**config.mk**
```make
export PLATFORM = asap7
export DESIGN_NAME = sendword_rx
export DESIGN_NICKNAME = d
export VERILOG_FILES = /design/src/rtl/sendword_pkg.sv /design/src/rtl/sync_bit.sv /design/src/rtl/sendword_rx.sv
export SDC_FILE = /design/constraint.sdc
export NUM_CORES = 1
export LEC_CHECK = 0
export ABC_AREA = 1
export BUFFER_PORTS_ARGS = -buffer_cell BUFx2_ASAP7_75t_R
export CORE_ASPECT_RATIO = 1.1
export CORE_UTILIZATION = 56
export CORNER = BC
export CTS_CLUSTER_DIAMETER = 5
export DETAILED_ROUTE_END_ITERATION = 8
export PLACE_DENSITY = 0.83
export SETUP_SLACK_MARGIN = 2.0
export SLEW_MARGIN = 15
export SYNTH_ARGS = -nofsm -noshare
export SYNTH_HDL_FRONTEND = slang
export SYNTH_SLANG_ARGS = --single-unit
```
**constraint.sdc**
```tcl
# times in ps, capacitances in fF
create_clock -name sysclk -period 180 [get_ports sysclk]
set_input_delay 45 -clock sysclk [delete_from_list [all_inputs] [get_ports sysclk]]
set_output_delay 45 -clock sysclk [all_outputs]
set_load 1 [all_outputs]
```
**src/rtl/sendword_pkg.sv**
```systemverilog
// rtl/sendword_pkg.sv - shared state encoding and frame field order for the sendword link
package sendword_pkg;

   typedef enum logic [2:0] {
      ST_IDLE,
      ST_START,
      ST_DATA,
      ST_STOP,
      ST_RECOVER
   } sendword_state_t;

   // Order in which fields appear on the line, first to last
   typedef enum logic [1:0] {
      FLD_START,
      FLD_MSB,
      FLD_LSB,
      FLD_STOP
   } sendword_field_t;

   localparam int unsigned WORD_BITS   = 2;
   localparam logic        LINE_IDLE   = 1'b0;
   localparam logic        START_LEVEL = 1'b1;
   localparam logic        STOP_LEVEL  = 1'b0;

endpackage

```
**src/rtl/sync_bit.sv**
```systemverilog
// rtl/sync_bit.sv - multi-flop synchronizer for one asynchronous bit, resets to 0
module sync_bit #(
   parameter int SYNC_STAGES = 2
) (
   input  logic sysclk,
   input  logic rst_n,
   input  logic d,
   output logic q
);

   logic [SYNC_STAGES-1:0] ff;

   always_ff @(posedge sysclk or negedge rst_n) begin
      if (!rst_n) begin
         ff <= '0;
      end else begin
         ff <= {ff[SYNC_STAGES-2:0], d};
      end
   end

   assign q = ff[SYNC_STAGES-1];

endmodule

```
**src/rtl/sendword_rx.sv**
```systemverilog
// rtl/sendword_rx.sv - receiver for the 2-bit sendword serial frame, centre-sampled
module sendword_rx
   import sendword_pkg::*;
#(
   parameter int CLKS_PER_BIT = 50000,
   parameter int SYNC_STAGES  = 2
) (
   input  logic                 sysclk,
   input  logic                 rst_n,
   input  logic                 in,
   output logic [WORD_BITS-1:0] word,
   output logic                 valid,
   output logic                 frame_err,
   output logic                 busy
);

   localparam int              CW        = $clog2(CLKS_PER_BIT);
   localparam logic [CW-1:0]   BIT_LAST  = CW'(CLKS_PER_BIT - 1);
   localparam logic [CW-1:0]   HALF_LAST = CW'(CLKS_PER_BIT / 2 - 1);

   logic                  in_s;
   sendword_state_t       state_q, state_d;
   sendword_field_t       field_q, field_d;
   logic [CW-1:0]         cnt_q, cnt_d;
   logic [WORD_BITS-1:0]  shreg_q, shreg_d;
   logic [WORD_BITS-1:0]  word_q, word_d;
   logic                  valid_q, valid_d;
   logic                  frame_err_q, frame_err_d;

   sync_bit #(
      .SYNC_STAGES(SYNC_STAGES)
   ) u_sync (
      .sysclk(sysclk),
      .rst_n (rst_n),
      .d     (in),
      .q     (in_s)
   );

   always_ff @(posedge sysclk or negedge rst_n) begin
      if (!rst_n) begin
         state_q     <= ST_IDLE;
         field_q     <= FLD_START;
         cnt_q       <= '0;
         shreg_q     <= '0;
         word_q      <= '0;
         valid_q     <= 1'b0;
         frame_err_q <= 1'b0;
      end else begin
         state_q     <= state_d;
         field_q     <= field_d;
         cnt_q       <= cnt_d;
         shreg_q     <= shreg_d;
         word_q      <= word_d;
         valid_q     <= valid_d;
         frame_err_q <= frame_err_d;
      end
   end

   // Start is sampled half a period in; every later sample is one full period on
   always_comb begin
      state_d     = state_q;
      field_d     = field_q;
      cnt_d       = cnt_q;
      shreg_d     = shreg_q;
      word_d      = word_q;
      valid_d     = 1'b0;
      frame_err_d = 1'b0;
      case (state_q)
         ST_IDLE: begin
            if (in_s == START_LEVEL) begin
               state_d = ST_START;
               field_d = FLD_START;
               cnt_d   = '0;
            end
         end
         ST_START: begin
            if (cnt_q == HALF_LAST) begin
               cnt_d = '0;
               if (in_s == START_LEVEL) begin
                  state_d = ST_DATA;
                  field_d = FLD_MSB;
               end else begin
                  state_d = ST_IDLE;
               end
            end else begin
               cnt_d = cnt_q + CW'(1);
            end
         end
         ST_DATA: begin
            if (cnt_q == BIT_LAST) begin
               cnt_d   = '0;
               shreg_d = {shreg_q[WORD_BITS-2:0], in_s};
               if (field_q == FLD_LSB) begin
                  state_d = ST_STOP;
                  field_d = FLD_STOP;
               end else begin
                  field_d = FLD_LSB;
               end
            end else begin
               cnt_d = cnt_q + CW'(1);
            end
         end
         ST_STOP: begin
            if (cnt_q == BIT_LAST) begin
               cnt_d = '0;
               if (in_s == STOP_LEVEL) begin
                  word_d  = shreg_q;
                  valid_d = 1'b1;
                  state_d = ST_IDLE;
               end else begin
                  frame_err_d = 1'b1;
                  state_d     = ST_RECOVER;
               end
            end else begin
               cnt_d = cnt_q + CW'(1);
            end
         end
         ST_RECOVER: begin
            // Wait for the line to go idle so a stuck-high stop is not taken as a start
            if (in_s == LINE_IDLE) begin
               state_d = ST_IDLE;
               cnt_d   = '0;
            end
         end
         default: begin
            state_d = ST_IDLE;
            cnt_d   = '0;
         end
      endcase
   end

   assign word      = word_q;
   assign valid     = valid_q;
   assign frame_err = frame_err_q;
   assign busy      = (state_q != ST_IDLE);

endmodule

```
==> out/qor.txt <==
Clock Pin Slew Worst Setup and Hold Paths = 23 ps
Number of remaining DRC errors = 0
Initial DRT Pass Iterations = 3
Total I/O pin count = 8
Required @ worst endpoint = 204 ps
Die area = 87.6 µm²
Crit path largest cell delay = 52 ps
Area Growth Syn to Fin = 38.8%
Levels on crit path = 8
Slew margin rel. = 69.7%
Final slew viol count = 0
Slowest CP cell = DFFASRHQNx1
Critical Path Start Type = register
Leakage = 25.8 nW
Core area = 52.7 µm²
CP arrival = 212 ps
Worst Hold Depth = 1
Final worst slack = -7.89 ps
Setup violators final = 27
WP buf/inv = 1
Worst setup EP type = register
Die width = 9.01 µm
Synth warn = 1
Netlist cell types = 20
Failing checks = negative setup slack
Cts bufs inserted = 5
Yosys reg bits = 29
Final worst path period share = 104%
Vias in the first global route = 2,335
Antenna-violating nets left = 0
Final instance area = 42.1 µm²
First-pass GRT wire length = 1100 µm
Worst-path fanout max = 4
Layout Nets = 354
Status = finished, violations left
Crit path max-delay family = simple AND/OR/NAND/NOR gates
Port bufs = 7
Mapped Area = 30.3 µm²
Vias = 2,388
Clock sink total = 29
Commonest non-fill, non-tap cells in the layout = BUFx3 (68), NOR2x1 (39), NAND2x1 (36)
WL/cell = 1.69 µm
Final GP Congestion = 0.543
Most common cell after layout, fill and taps aside = BUFx3
Critical setup path kind = register to register
Share of layout cells above drive strength 1 = 39.5%
FF-to-FF path depth = 8
Total track usage = 10.3%
Tot Pwr = 1.08 mW
Sequential share of the synthesized area = 36.3%
DP Area = 38.6 µm²
Worst vdd rail ir drop = 7210 µV
RSZ-0062 raised after global routing = yes
Cell Rows = 28
Largest net degree at the start of global routing = 30
Most used cell, CP = NAND2x1
Clk buf depth = 2
Vias per cell = 5.85
Total grt overflow = 0
Tmin final = 188 ps
CP Cell Sequence = NAND2x1 > NOR2x1 > NAND2x1 > OAI21x1 > NAND2x2 > BUFx6f > OAI21x1 > NAND2x1
CTS tree = done
# hold bufs at CTS = 0
H-tree level count = 2
Initial drt markers = 13
Post-synthesis cell count = 238
Clock skew = 3.92 ps
Fin. Hold Viols = 0
Fmax = 5.32 GHz
# diodes = 0
Root Buffer = BUFx2
Max-capacitance violation count = 0
Die Y = 9.72 µm
DP HPWL = 473 µm
Starting Density = 57.6%
Clock Latency Late Sink = 38 ps
Worst Tran Pin Value = 96.9 ps
Pwr dens = 25,800 nW/µm²
HP Class = primary input to register
Avg Inst Size Synth = 0.127 µm²
Drt total wl = 689 µm
[stage by stage]
stage | cells | hold slack, ps | util, % | worst slack, ps | TNS [ps]
3_3_place_gp | 383 | 32.1 | 73.3 | -2.41 | -6.70
3_5_place_dp | 383 | 33.2 | 73.3 | -3.83 | -25.9
6_report | 408 | 4.66 | 79.9 | -7.89 | -129
2_1_floorplan | 266 | 28.1 | - | -16.6 | -156
4_1_cts | 405 | 3.46 | 79.0 | -3.45 | -27.5
5_1_grt | 408 | 2.63 | 79.9 | -13.1 | -255
[final timing paths]
kind                       slack (ps)      endpoint         start
setup / recovery                   -8    state_q[1]      cnt_q[4]
setup reg to reg                   -8    state_q[1]      cnt_q[4]
hold reg to reg                    28  u_sync.ff[1]  u_sync.ff[0]
max in group asynchronous         138    field_q[0]         rst_n
min in group asynchronous          18      cnt_q[4]         rst_n
hold / removal                      5  u_sync.ff[0]            in
[flip-flops by register name (all words and copies together), names as in the netlist]
name       count
cnt_q         16
state_q        3
field_q        2
shreg_q        2
u_sync.ff      2
word           2
frame_err      1
valid          1
[logic make-up (layout without fill, tap and decap cells)]
group / Yosys count / in the layout / synth area share [%]
AO/OA/AOI/OAI: 34 / 34 / 12.2
XOR/XNOR: 5 / 5 / 2.65
AND/OR/NAND/NOR: 126 / 127 / 41.6
buffers and inverters: 43 / 128 / 7.17
flip-flops: 29 / 29 / 36.3
other: 1 / 29 / 0.144
[worst register-to-register path, stage delays in order, from the launching register on]
cell and delay, ps:
DFFASRHQNx1 52, NAND2x1 15, NOR2x1 19, NAND2x1 19, OAI21x1 14, NAND2x2 20, BUFx6f 18, OAI21x1 9
NAND2x1 8
[layer usage]
metal / up-vias / GRT usage [%] / routed length (µm)
M5: 0 / 2.10 / 10
M3: 129 / 25.4 / 415
M2: 1318 / 19.6 / 210
M7: - / 0 / 0
M1: 927 / - / -
M4: 14 / 2.03 / 53
M6: 0 / 0 / 0
[area by class of cell]
type | count | area, µm²
tap | 56 | 1.63
fill | 227 | 10.6
timing repair buffer | 80 | 7.23
sequential | 29 | 11.0
clock inverter | 2 | 0.160
inverter | 40 | 1.95
tie | 29 | 1.27
multi-input combinational | 166 | 18.3
clock buffer | 6 | 0.539
[Yosys cell counts]
library cell / n / area share, %
NAND2x2: 4 / 1.9
AND3x1: 10 / 2.9
NOR2x1: 43 / 12
NAND3x1: 11 / 5.8
AND2x2: 10 / 2.9
AO21x1: 7 / 2.0
AOI21x1: 8 / 3.1
DFFASRHQNx1: 29 / 36
OA21x2: 5 / 1.7
NOR3x1: 5 / 2.6
INVx3: 2 / 0.48
NOR2x2: 3 / 1.4
NAND2x1: 39 / 11
OAI21x1: 14 / 5.4
XOR2x2: 5 / 2.6
TIEHIx1: 1 / 0.14
BUFx3: 3 / 0.87
OR4x1: 1 / 0.34
INVx2: 7 / 1.3
INVx1: 31 / 4.5
[repair_timing]
| item | CTS | global route |
|---|---|---|
| endpoints found under the hold margin | 0 | 0 |
| gates resized for setup | 21 | 3 |
| cloned | 1 | 0 |
| endpoints found under the setup margin | 25 | 27 |
| setup buffers | 13 | 3 |
| pin swaps | 29 | 10 |
[where the power goes]
| part | internal (mW) | switching [mW] | total, mW | leakage (nW) |
|---|---|---|---|---|
| combinational | 0.302 | 0.399 | 0.701 | 22.4 |
| sequential | 0.196 | 0.0254 | 0.221 | 2.99 |
| clock | 0.0687 | 0.0939 | 0.163 | 0.484 |
Note: power is estimated with default switching activity, not from simulation.
